==> config.mk <==
export PLATFORM = ihp-sg13g2
export DESIGN_NAME = alu_sequencer
export DESIGN_NICKNAME = d
export VERILOG_FILES = /design/src/rtl/alu_sequencer.sv
export SDC_FILE = /design/constraint.sdc
export NUM_CORES = 1
export LEC_CHECK = 0
export ABC_AREA = 1
export BUFFER_PORTS_ARGS = -buffer_cell sg13g2_buf_4
export CELL_PAD_IN_SITES_DETAIL_PLACEMENT = 1
export CELL_PAD_IN_SITES_GLOBAL_PLACEMENT = 1
export CORE_MARGIN = 22
export CORE_UTILIZATION = 25
export CTS_CLUSTER_DIAMETER = 50
export CTS_CLUSTER_SIZE = 7
export DETAILED_ROUTE_END_ITERATION = 16
export PLACE_DENSITY_LB_ADDON = 0.1
export SYNTH_ARGS = -nofsm -noshare
export SYNTH_HDL_FRONTEND = slang
export SYNTH_SLANG_ARGS = --single-unit
==> constraint.sdc <==
create_clock -name CLK -period 1.57 [get_ports CLK]
set_input_delay 0.0785 -clock CLK [delete_from_list [all_inputs] [get_ports CLK]]
set_output_delay 0.0785 -clock CLK [all_outputs]
set_load 0.01 [all_outputs]
==> src/rtl/alu_sequencer.sv <==
// Multi-cycle IDLE->DECODE->EXECUTE->WRITEBACK controller for the 8-bit ALU datapath; write strobe 3 cycles after accept (+HOLD stalls).
// INSTR_READY only in IDLE: a producer holding INSTR_VALID while busy waits; HOLD stalls only EXECUTE.
module alu_sequencer #(
  parameter int REG_ADDR_W = 3,
  parameter int CNT_W      = 8
) (
  input  logic                  CLK,
  input  logic                  RESET,
  input  logic [31:0]           INSTRUCTION,
  input  logic                  INSTR_VALID,
  output logic                  INSTR_READY,
  input  logic                  HOLD,
  output logic [REG_ADDR_W-1:0] READREG1,
  output logic [REG_ADDR_W-1:0] READREG2,
  output logic [REG_ADDR_W-1:0] WRITEREG,
  output logic                  WRITEENABLE,
  output logic [2:0]            ALUSELECT,
  output logic                  IMM_SEL,
  output logic                  NEG_SEL,
  output logic [7:0]            IMMEDIATE,
  output logic                  BUSY,
  output logic                  ILLEGAL,
  output logic [CNT_W-1:0]      INSTR_COUNT
);

  typedef enum logic [1:0] {IDLE, DECODE, EXECUTE, WRITEBACK} state_t;

  localparam logic [7:0] OP_LOADI = 8'h00;
  localparam logic [7:0] OP_MOV   = 8'h01;
  localparam logic [7:0] OP_ADD   = 8'h02;
  localparam logic [7:0] OP_SUB   = 8'h03;
  localparam logic [7:0] OP_AND   = 8'h04;
  localparam logic [7:0] OP_OR    = 8'h05;

  state_t                state;
  logic [7:0]            op_code;
  logic [REG_ADDR_W-1:0] dest_fld;
  logic [REG_ADDR_W-1:0] src1_fld;
  logic [REG_ADDR_W-1:0] src2_fld;
  logic                  op_legal;
  logic [2:0]            op_sel;
  logic                  op_imm;
  logic                  op_neg;
  logic                  to_idle;
  logic                  unused_instr;

  assign op_code  = INSTRUCTION[31:24];
  assign dest_fld = INSTRUCTION[16 +: REG_ADDR_W];
  assign src1_fld = INSTRUCTION[8 +: REG_ADDR_W];
  assign src2_fld = INSTRUCTION[0 +: REG_ADDR_W];
  // Upper register-field bits are architecturally ignored.
  assign unused_instr = ^INSTRUCTION;

  // Decoded at acceptance so every control output leaves a flop.
  always_comb begin
    op_legal = 1'b1;
    op_sel   = 3'b000;
    op_imm   = 1'b0;
    op_neg   = 1'b0;
    case (op_code)
      OP_LOADI: op_imm = 1'b1;
      OP_MOV:   op_sel = 3'b000;
      OP_ADD:   op_sel = 3'b001;
      OP_SUB: begin
        op_sel = 3'b001;
        op_neg = 1'b1;
      end
      OP_AND:   op_sel = 3'b010;
      OP_OR:    op_sel = 3'b011;
      default:  op_legal = 1'b0;
    endcase
  end

  assign to_idle = (state == WRITEBACK) || ((state == DECODE) && ILLEGAL);

  always_ff @(posedge CLK or negedge RESET) begin
    if (!RESET) begin
      state       <= IDLE;
      INSTR_READY <= 1'b1;
      BUSY        <= 1'b0;
      ILLEGAL     <= 1'b0;
      WRITEENABLE <= 1'b0;
      ALUSELECT   <= 3'b000;
      IMM_SEL     <= 1'b0;
      NEG_SEL     <= 1'b0;
      READREG1    <= '0;
      READREG2    <= '0;
      WRITEREG    <= '0;
      IMMEDIATE   <= 8'h00;
      INSTR_COUNT <= '0;
    end else begin
      ILLEGAL <= 1'b0;
      case (state)
        IDLE: begin
          if (INSTR_VALID) begin
            state       <= DECODE;
            INSTR_READY <= 1'b0;
            BUSY        <= 1'b1;
            // mov routes its single source through ALU DATA1.
            READREG1    <= (op_code == OP_MOV) ? src2_fld : src1_fld;
            READREG2    <= src2_fld;
            WRITEREG    <= dest_fld;
            IMMEDIATE   <= INSTRUCTION[7:0];
            ALUSELECT   <= op_sel;
            IMM_SEL     <= op_imm;
            NEG_SEL     <= op_neg;
            ILLEGAL     <= ~op_legal;
          end
        end
        DECODE: begin
          if (!ILLEGAL) state <= EXECUTE;
        end
        EXECUTE: begin
          if (!HOLD) begin
            state       <= WRITEBACK;
            WRITEENABLE <= 1'b1;
            INSTR_COUNT <= INSTR_COUNT + CNT_W'(1);
          end
        end
        default: ;
      endcase

      if (to_idle) begin
        state       <= IDLE;
        INSTR_READY <= 1'b1;
        BUSY        <= 1'b0;
        WRITEENABLE <= 1'b0;
        ALUSELECT   <= 3'b000;
        IMM_SEL     <= 1'b0;
        NEG_SEL     <= 1'b0;
        READREG1    <= '0;
        READREG2    <= '0;
        WRITEREG    <= '0;
        IMMEDIATE   <= 8'h00;
      end
    end
  end

endmodule

==> metrics.yaml, run 1 <==
run_status:
  status: "finished, final reports clean"
finish:
  layout.nets: 263
  postLayoutCoreUtil: 0.357
  area_growth_pct: 37.7
  drive_gt1_frac: 0.329
  stdcell_count: 225
  n_fill_cell: 722
  diodes: 0
synth:
  synth_top_area_cell: "dfrbpq_1"
  synthSimpleGateAreaFrac: 0.208
  yosysWarnings: 1
  ys_seq_area_frac: 0.605
  ys.flop_type: "dfrbpq_1"
  synth_compound_area_frac: 0.0742
  syn_nets: 191
  ys_top_cells_by_area: "dfrbpq_1 60%, nand2_1 11%, o21ai_1 5.6%"
  synthMuxAreaShare: 0
  synthXorXnorAreaFrac: 0.0336
  synth_commonest_cells: "39 x nand2_1, 32 x dfrbpq_1, 23 x inv_1, 16 x o21ai_1, 9 x nand3_1"
  ys_types: 21
  syn-cell-area_um2: 2590
  synth_comb_area_leader: "simple AND/OR/NAND/NOR gates"
  ys_ff_latch: 32
  syn-instance-count: 155
  synth_most_common_cell: "nand2_1"
  synth_top_cell_area_share: 0.605
  syn_area_per_cell_um2: 16.7
clock_network:
  clk_latency_ps: 220
  ctsHoldBuffers: 0
  clock-sinks: 32
  h-tree-depth: 3
  cts_resized: 0
  cts_buffer_depth: 2
  cts_made_buffers: 9
  clkTransAtPathRegs_ps: 40
  post-cts-setup-buffers: 0
  clockRootBuffer: "buf_4"
  tritoncts: "done"
critical_path:
  cp-start-kind: "flop"
  cp_slowest_cell: "dfrbpq_1"
  cp_top_family: "simple AND/OR/NAND/NOR gates"
  worstPathRequired_ps: 1670
  max_stage_delay_ps: 200
  critPathMaxFanout: 7
  critPathBufInv: 2
  crit_chain: "nor2_2, nand2_2, inv_2, buf_1, nand2_1, nor3_1, a21o_1"
  critical_path_class: "flop to flop"
  cp.arrival_ps: 1130
  cp-end-kind: "flop"
timing:
  min_period_over_period: 0.656
  tns_ps: 0
  fanout_violations: 0
  slew_viol_final: 0
  hold_ws_ps: 26.8
  worst_pin_slew_ps: 245
  setup_viol: 0
  slew_headroom: 0.902
  layout_setup_ws_ps: 540
  period_needed_ps: 1030
  rsz0062_at_grt: "false"
  worst_clock_skew_ps: 4.06
  clock.fmax_mhz: 970
  finalHoldViolations: 0
die:
  core_area_um2: 10000
  io-pin-count: 70
  rows: 26
  start_util: 0.259
  chipHeight_um: 146
  die_w_um: 146
  fp.dieArea_um2: 21300
  taps: 0
detailed_routing:
  vias: 1190
  viasPerCell: 5.29
  wl_per_cell_um: 27.2
  drt_iter0_markers: 37
  routed_wl_mm: 6.12
  drtAntennaViolNets: 0
  drc: 0
  first_pass_iters: 3
global_routing:
  grt_pass1_vias: 1368
  grt_pass1_wl_mm: 9.42
  grt_use_total: 0.0419
  antenna_found_initial: 0
  grt_max_degree: 9
  grt-ovfl-total: 0
place:
  dpl.hpwl_mm: 5.18
  io_buffer_count: 58
  dp_slack_ps: 525
  gp_congestion: 0.538
  place_inst: 216
hold_path:
  hold_path_class: "input port to flop"
power:
  leakagePower_nw: 405
  peakVddDrop_mv: 6.02
  p_per_area_nw_per_um2: 802
run:
  drv_cap: 0
## worst reg2reg max path, stage by stage, from the launching register on
cell      delay [ps]
dfrbpq_1         200
nor2_2            70
nand2_2          120
inv_2             90
buf_1            140
nand2_1           70
nor3_1           120
a21o_1            90
## stage by stage
stage | area, um^2 | power (mW)
3_5_place_dp | 3440 | 2.53
5_1_grt | 3570 | 3.04
4_1_cts | 3570 | 2.93
6_report | 3570 | 2.87
3_3_place_gp | 3440 | 2.50
2_1_floorplan | 2590 | 2.01
## power breakdown
group	total (mW)	internal, mW	switching, mW
Sequential	1.65	1.52	0.132
Combinational	0.825	0.440	0.385
Clock	0.388	0.209	0.179
## cell families (layout without fill, tap and decap cells)
| group | Yosys count | after routing |
|---|---|---|
| AND/OR/NAND/NOR | 65 | 65 |
| flip-flops | 32 | 32 |
| buffers and inverters | 31 | 101 |
| AO/OA/AOI/OAI | 20 | 20 |
| XOR/XNOR | 6 | 6 |
| other | 1 | 1 |
## state kept, by name, indices dropped and copies added, names as in the netlist
| register | cells |
|---|---|
| WRITEENABLE | 1 |
| state | 2 |
| BUSY | 1 |
| INSTR_COUNT | 8 |
| WRITEREG | 3 |
| ALUSELECT | 2 |
| IMM_SEL | 1 |
| NEG_SEL | 1 |
| INSTR_READY | 1 |
| IMMEDIATE | 6 |
| READREG2 | 2 |
| READREG1 | 3 |
| ILLEGAL | 1 |
## final cells by class
class	count	area, um^2	area share
clock buffer	9	131	0.0366
inverter	25	140	0.0391
multi-input combinational	91	818	0.229
sequential	32	1570	0.439
tie	1	7.26	0.00203
timing repair buffer	67	907	0.254
## layer usage
layer / vias to the layer above / wire, um / track usage
Metal1: 651 / - / -
Metal2: 534 / 3400 / 0.107
Metal3: 5 / 2710 / 0.0651
Metal4: 0 / 12 / 0
Metal5: - / 0 / 0
## placed cells by master (no fill, tap or decap)
cell type,n
a21o_1,3
a21oi_1,1
buf_1,9
buf_4,67
dfrbpq_1,32
inv_1,23
inv_2,2
nand2_1,39
nand2_2,1
nand3_1,9
nand4_1,2
nor2_1,3
nor2_2,2
nor2b_1,3
nor3_1,3
nor3_2,2
nor4_1,1
o21ai_1,16
tielo,1
xnor2_1,4
xor2_1,2
## final timing paths
kind	from	to	slack [ps]	cells after the start
max	state[0]	ALUSELECT[1]	540	7
min reg2reg	IMM_SEL	IMM_SEL	290	2
min	INSTRUCTION[26]	IMM_SEL	30	2
max reg2reg	state[0]	ALUSELECT[1]	540	7
max in group asynchronous	RESET	IMMEDIATE[6]	1030	3
min in group asynchronous	RESET	ALUSELECT[1]	40	1
Power figures use the tool's default switching activity.
==> run 2: changes to the inputs <==
==> constraint.sdc (replaced) <==
create_clock -name CLK -period 0.8 [get_ports CLK]
set_input_delay 0.04 -clock CLK [delete_from_list [all_inputs] [get_ports CLK]]
set_output_delay 0.04 -clock CLK [all_outputs]
set_load 0.01 [all_outputs]
==> run 2 against run 1 <==
  * The run now ends with negative setup slack unresolved
  * Die area stayed put
  * Count of clock-buffer cells in the layout is 4 higher
  * Cell count is 17% higher
  * Largest cell class unchanged
  * First-iteration DRC count is 49% higher
==> metrics.yaml, run 2 (same netlist as run 1, synthesis figures left out) <==
run_status:
  status: "finished, violations left"
  violations: "negative setup slack"
timing:
  finalHoldViolations: 0  # unchanged
  min_period_over_period: 1.11  # +0.455
  slew_viol_final: 0  # unchanged
  worst_clock_skew_ps: 4.13  # +0.0645 ps
  setup_viol: 20  # +20
  slew_headroom: 0.910  # +0.00821
  rsz0062_at_grt: "true"
  worst_pin_slew_ps: 225  # -20.6 ps
  fanout_violations: 0  # unchanged
  clock.fmax_mhz: 1130  # +16%
  layout_setup_ws_ps: -88.7  # -628 ps
  tns_ps: -1210  # -1210 ps
  hold_ws_ps: 21.7  # -5.16 ps
  period_needed_ps: 889  # -142 ps
clock_network:
  cts_buffer_depth: 2  # unchanged
  clk_latency_ps: 220  # about the same
  clockRootBuffer: "buf_4"
  tritoncts: "done"
  clock-sinks: 32  # unchanged
  h-tree-depth: 3  # unchanged
  cts_made_buffers: 9  # unchanged
  clkTransAtPathRegs_ps: 40  # about the same
global_routing:
  grt_pass1_vias: 1561  # +14%
  grt_pass1_wl_mm: 10.3  # +9.5%
  antenna_found_initial: 0  # unchanged
  grt_max_degree: 9  # unchanged
  grt-ovfl-total: 0  # unchanged
  grt_use_total: 0.0453  # +0.00343
detailed_routing:
  routed_wl_mm: 6.70  # +9.4%
  wl_per_cell_um: 25.4  # -6.8%
  first_pass_iters: 4  # +1
  wl_metal2_mm: 3.85  # +13%
  dr_wl_metal3_mm: 2.85  # +5.2%
  viasPerCell: 4.93  # -6.8%
  drc: 0  # unchanged
  drt_iter0_markers: 55  # +49%
  drtAntennaViolNets: 0  # unchanged
  vias: 1302  # +9.4%
  metal4_length_um: 4  # -67%
critical_path:
  worstPathRequired_ps: 880  # -790 ps
  timing.rr.end: "WRITEREG[1]"
  rr_worst_depth: 6  # -1
  crit_chain: "o21ai_1, inv_2, nor2_2, buf_2, nand2_2, o21ai_1"
  cp-start-kind: "flop"
  cp_top_family: "buffers and inverters"
  critPathBufInv: 2  # unchanged
  cp-end-kind: "flop"
  critPathMaxFanout: 5  # -2
  cp_slowest_cell: "dfrbpq_2"
  critPathMostFrequentCell: "o21ai_1"
  cp.arrival_ps: 970  # -160 ps
  critical_path_class: "flop to flop"
  r2r_slack_ps: -90  # -630 ps
  r2r-start: "state[1]"
  max_stage_delay_ps: 190  # about the same
finish:
  layout.nets: 298  # +13%
  layout_commonest_cell: "buf_4"
  area_growth_pct: 57.9
  drive_gt1_frac: 0.436  # +0.107
  n_fill_cell: 707  # -2.1%
  top_register: "INSTR_COUNT"
  top_regs: "INSTR_COUNT (8), IMMEDIATE (6)"
  postLayoutCoreUtil: 0.409  # +0.0523
  layout_common_cells: "68 x buf_4, 27 x dfrbpq_1, 27 x buf_1"
  diodes: 0  # unchanged
  seqCellArea_um2: 1580  # +0.58%
  stdcell_count: 264  # +17%
  multi_input_area_um2: 909  # +11%
  fin_area_um2: 4090  # +15%
  largest_reg_flops: 8  # unchanged
hold_path:
  worst_hold_startpoint: "INSTRUCTION[2]"
  hold_path_class: "input port to flop"
  hold-path-endpoint: "IMMEDIATE[2]"
  hold_path_depth: 3  # +1
die:
  fp.dieArea_um2: 21300  # unchanged
  core_area_um2: 10000  # unchanged
  rows: 26  # unchanged
  chipHeight_um: 146  # unchanged
  taps: 0  # unchanged
  io-pin-count: 70  # unchanged
  die_w_um: 146  # unchanged
  start_util: 0.259  # unchanged
power:
  peakVddDrop_mv: 12.4  # +110%
  p_per_area_nw_per_um2: 1520  # +89%
  p_seq_frac: 0.527  # -0.050
  switching_power_mw: 1.58  # +130%
  clkPwrFrac: 0.135  # about the same
  p_int_mw: 4.64  # +110%
  leakagePower_nw: 379  # -6.5%
  p_comb_frac: 0.338  # +0.050
  switching_share: 0.254  # +0.0108
place:
  gp_congestion: 0.527  # -1.9%
  dpl.hpwl_mm: 5.41  # +4.5%
  place_inst: 238  # +10%
  place_area_um2: 3650  # +6.2%
  io_buffer_count: 58  # unchanged
run:
  drv_cap: 0  # unchanged
[run 2: changes by cell type in the layout (fill, tap and decap cells not counted), moves of 2 or more]
cell	previous run	this run
dfrbpq_1	32	27
nand2_2	1	20
buf_1	9	27
buf_8	0	2
nor3_1	3	1
nand2_1	39	20
dfrbpq_2	0	5
dlygate4sd3_1	0	9
buf_2	0	9
nor3_2	2	4
[run 2: layer usage]
metal | track usage | vias to the layer above | part of all wire
Metal5 | 0 | - | 0
Metal4 | 0 | 0 | 0.00060
Metal3 | 0.0698 | 2 | 0.43
Metal2 | 0.117 | 572 | 0.57
Metal1 | - | 728 | -
[run 2: worst max-delay path by stage]
stage | depth (start not counted) | endpoint | slack [ps] | startpoint
floorplan | 5 | ALUSELECT[1] | -50 | state[1]
global placement | 7 | READREG1[2] | -30 | state[0]
detailed placement | 6 | INSTR_COUNT[7] | -80 | INSTR_COUNT[0]
CTS | 6 | INSTR_COUNT[7] | -70 | INSTR_COUNT[1]
global route | 6 | INSTR_COUNT[7] | -170 | INSTR_COUNT[2]
finish | 6 | WRITEREG[1] | -90 | state[1]
[run 2: per-stage QoR]
stage	power, mW	setup slack, ps
after CTS	6.29	-73.6
after floorplan	3.99	-46.5
after global placement	5.14	-27.3
after detailed placement	5.20	-84.9
final	6.21	-88.7
after global routing	6.57	-168
[run 2: final cells by class]
class | count | share of cell area
inverters | 25 | 0.0346
clock buffers | 13 | 0.0390
flip-flops and latches | 32 | 0.385
repair buffers | 102 | 0.317
multi-input cells | 91 | 0.222
tie cells | 1 | 0.00177
[run 2: repair_timing]
item / 4_1_cts / 5_1_grt
endpoints found under the hold margin: 9 / 0
setup endpoints to repair: 23 / 28
gates resized for setup: 17 / 10
setup buffers: 9 / 2
hold buffers: 9 / 0
pin swaps: 6 / 5
[run 2: power by group through the flow]
stage / logic [mW] / clock network, mW / registers (mW)
floorplan: 0.666 / 0 / 3.32
global placement: 1.90 / 0 / 3.25
detailed placement: 1.94 / 0 / 3.27
CTS: 2.13 / 0.880 / 3.28
global route: 2.31 / 0.935 / 3.33
finish: 2.10 / 0.840 / 3.27
[run 2: tightest hold or removal path: cells and delay by family]
kind / cells / cell delay [ps]
buf+inv: 2 / 110
compound gates: 1 / 60
==> run 3: changes to the inputs <==
--- a/config.mk
+++ b/config.mk
@@ -10,11 +10,12 @@
 export CELL_PAD_IN_SITES_DETAIL_PLACEMENT = 1
 export CELL_PAD_IN_SITES_GLOBAL_PLACEMENT = 1
 export CORE_MARGIN = 22
-export CORE_UTILIZATION = 25
-export CTS_CLUSTER_DIAMETER = 50
+export CORE_UTILIZATION = 33
+export CTS_CLUSTER_DIAMETER = 60
 export CTS_CLUSTER_SIZE = 7
 export DETAILED_ROUTE_END_ITERATION = 16
 export PLACE_DENSITY_LB_ADDON = 0.1
+export RECOVER_POWER = 25
 export SYNTH_ARGS = -nofsm -noshare
 export SYNTH_HDL_FRONTEND = slang
 export SYNTH_SLANG_ARGS = --single-unit
==> run 3 against run 2 <==
  * The flow still finishes with violations (negative setup slack)
  * Clock skew increased by 2.4 ps
  * Count of clock-buffer cells in the layout unchanged
  * Routed wire length increased by 0.30%
  * Cell area decreased by 0.80%
  * First-iteration DRC count decreased by 16%
  * Total power increased by 0.61%
  * Die area decreased by 17%
  * Non-clock buffer count decreased by 2
  * Setup slack improved by 35 ps
  * Critical endpoint is now INSTR_COUNT[7]
==> metrics.yaml, run 3 (same netlist as run 1, synthesis figures left out) <==
clock_network:
  h-tree-depth: 3  # unchanged
  clk_latency_ps: 220  # about the same
  clock-sinks: 32  # unchanged
  tritoncts: "done"
  cts_buffer_depth: 2  # unchanged
  cts_made_buffers: 9  # unchanged
  clkTransAtPathRegs_ps: 40  # about the same
  clockRootBuffer: "buf_4"
detailed_routing:
  drt_iter0_markers: 46  # -16%
  first_pass_iters: 4  # unchanged
  drc: 0  # unchanged
  routed_wl_mm: 6.72  # +0.30%
  drtAntennaViolNets: 0  # unchanged
  viasPerCell: 5.08  # +2.9%
  wl_per_cell_um: 25.6  # +1.1%
  vias: 1330  # +2.2%
power:
  power.total_mw: 6.25  # +0.61%
  p_per_area_nw_per_um2: 1540  # +1.4%
  peakVddDrop_mv: 9.67  # -22%
  leakagePower_nw: 231  # -39%
finish:
  postLayoutCoreUtil: 0.529  # +0.120
  layout_commonest_cell: "buf_4"
  layout_common_cells: "67 x buf_4, 31 x buf_1, 27 x dfrbpq_1"
  top_regs: "INSTR_COUNT (8), IMMEDIATE (6)"
  top_register: "INSTR_COUNT"
  layout.nets: 296  # -0.67%
  diodes: 0  # unchanged
  fin_area_um2: 4060  # -0.80%
  largest_reg_flops: 8  # unchanged
  area_growth_pct: 56.6
  drive_gt1_frac: 0.393  # -0.0425
critical_path:
  worstPathRequired_ps: 900  # +20 ps
  crit_chain: "inv_1, nor3_2, buf_2, nand2_2, nor2b_2, nand3_1, nand2_1"
  cp_slowest_cell: "dfrbpq_2"
  cp.arrival_ps: 960  # about the same
  critical_path_class: "flop to flop"
  max_stage_delay_ps: 200  # about the same
  timing.rr.end: "INSTR_COUNT[7]"
  cp-start-kind: "flop"
  cp-end-kind: "flop"
  rr_worst_depth: 7  # +1
  critPathMaxFanout: 3  # -2
  r2r-start: "state[1]"
  r2r_slack_ps: -50  # +30 ps
die:
  fp.dieArea_um2: 17600  # -17%
  taps: 0  # unchanged
  chipHeight_um: 133  # -9.1%
  io-pin-count: 70  # unchanged
  core_area_um2: 7680  # -23%
  rows: 23  # -12%
  start_util: 0.338  # +0.0784
  die_w_um: 133  # -9.1%
timing:
  clock.fmax_mhz: 1170  # +4.1%
  rsz0062_at_grt: "true"
  setup_viol: 23  # +15%
  slew_headroom: 0.906  # -0.00454
  min_period_over_period: 1.07  # -0.0434
  worst_pin_slew_ps: 236  # +11.4 ps
  finalHoldViolations: 0  # unchanged
  fanout_violations: 0  # unchanged
  layout_setup_ws_ps: -54.0  # +34.7 ps
  slew_viol_final: 0  # unchanged
  period_needed_ps: 854  # -34.7 ps
  worst_clock_skew_ps: 6.53  # +2.40 ps
place:
  place_area_um2: 3620  # -0.79%
  dpl.hpwl_mm: 5.41  # about the same
  gp_congestion: 0.537  # +1.8%
  io_buffer_count: 58  # unchanged
hold_path:
  hold_path_class: "input port to flop"
  hold_path_depth: 3  # unchanged
  worst_hold_startpoint: "INSTRUCTION[24]"
  hold-path-endpoint: "NEG_SEL"
global_routing:
  grt_pass1_wl_mm: 10.4  # +0.83%
  grt-ovfl-total: 0  # unchanged
  grt_pass1_vias: 1456  # -6.7%
  antenna_found_initial: 0  # unchanged
  grt_max_degree: 9  # unchanged
  grt_use_total: 0.0562  # +0.0109
run:
  drv_cap: 0  # unchanged
run_status:
  status: "finished, violations left"
  violations: "negative setup slack"
==> run 3: through the flow <==
stage               setup TNS (ps)  hold slack, ps  std cells  setup slack (ps)
floorplan                     -504             121        155             -46.5
global placement              -312             217        235             -28.6
detailed placement           -1140             220        235             -78.1
CTS                           -709            1.03        263             -48.1
global route                 -2260            8.76        262              -116
finish                        -755            8.47        262             -54.0
==> run 3: layout make-up <==
class | count | area [um^2]
Clock buffer | 13 | 160
Fill cell | 523 | 3620
Inverter | 25 | 143
Multi-Input combinational cell | 91 | 891
Sequential cell | 32 | 1580
Tie cell | 1 | 7.26
Timing Repair Buffer | 100 | 1280
==> run 3: worst max path at each step <==
stage,startpoint,to,depth (start not counted)
5_1_grt,state[1],READREG2[1],6
2_1_floorplan,state[1],ALUSELECT[1],5
4_1_cts,state[1],IMMEDIATE[7],6
3_5_place_dp,state[0],READREG2[1],7
3_3_place_gp,state[0],NEG_SEL,7
6_report,state[1],INSTR_COUNT[7],7
==> run 3: what timing repair did <==
| action | CTS | global route |
|---|---|---|
| resized for setup | 16 | 5 |
| setup buffers | 6 | 1 |
| hold buffers | 9 | 0 |
| setup endpoints to repair | 23 | 28 |
| pin swaps | 7 | 2 |
| endpoints found under the hold margin | 9 | 0 |
==> run 3: power by group <==
part,internal (mW),total [mW],switching [mW]
Clock,0.467,0.848,0.382
Combinational,1.18,2.14,0.955
Sequential,3.00,3.27,0.264
==> run 3: worst max-delay path: cells and delay by family (launching register included) <==
| family | cells | cell delay (ps) |
|---|---|---|
| flops | 1 | 200 |
| buf+inv | 2 | 160 |
| simple gates | 5 | 380 |
==> run 3: metal layers <==
layer	vias up	wire, um	GRT usage
Metal3	4	2600	0.0794
Metal1	722	-	-
Metal2	604	4090	0.155
Metal5	-	0	0
Metal4	0	24	0
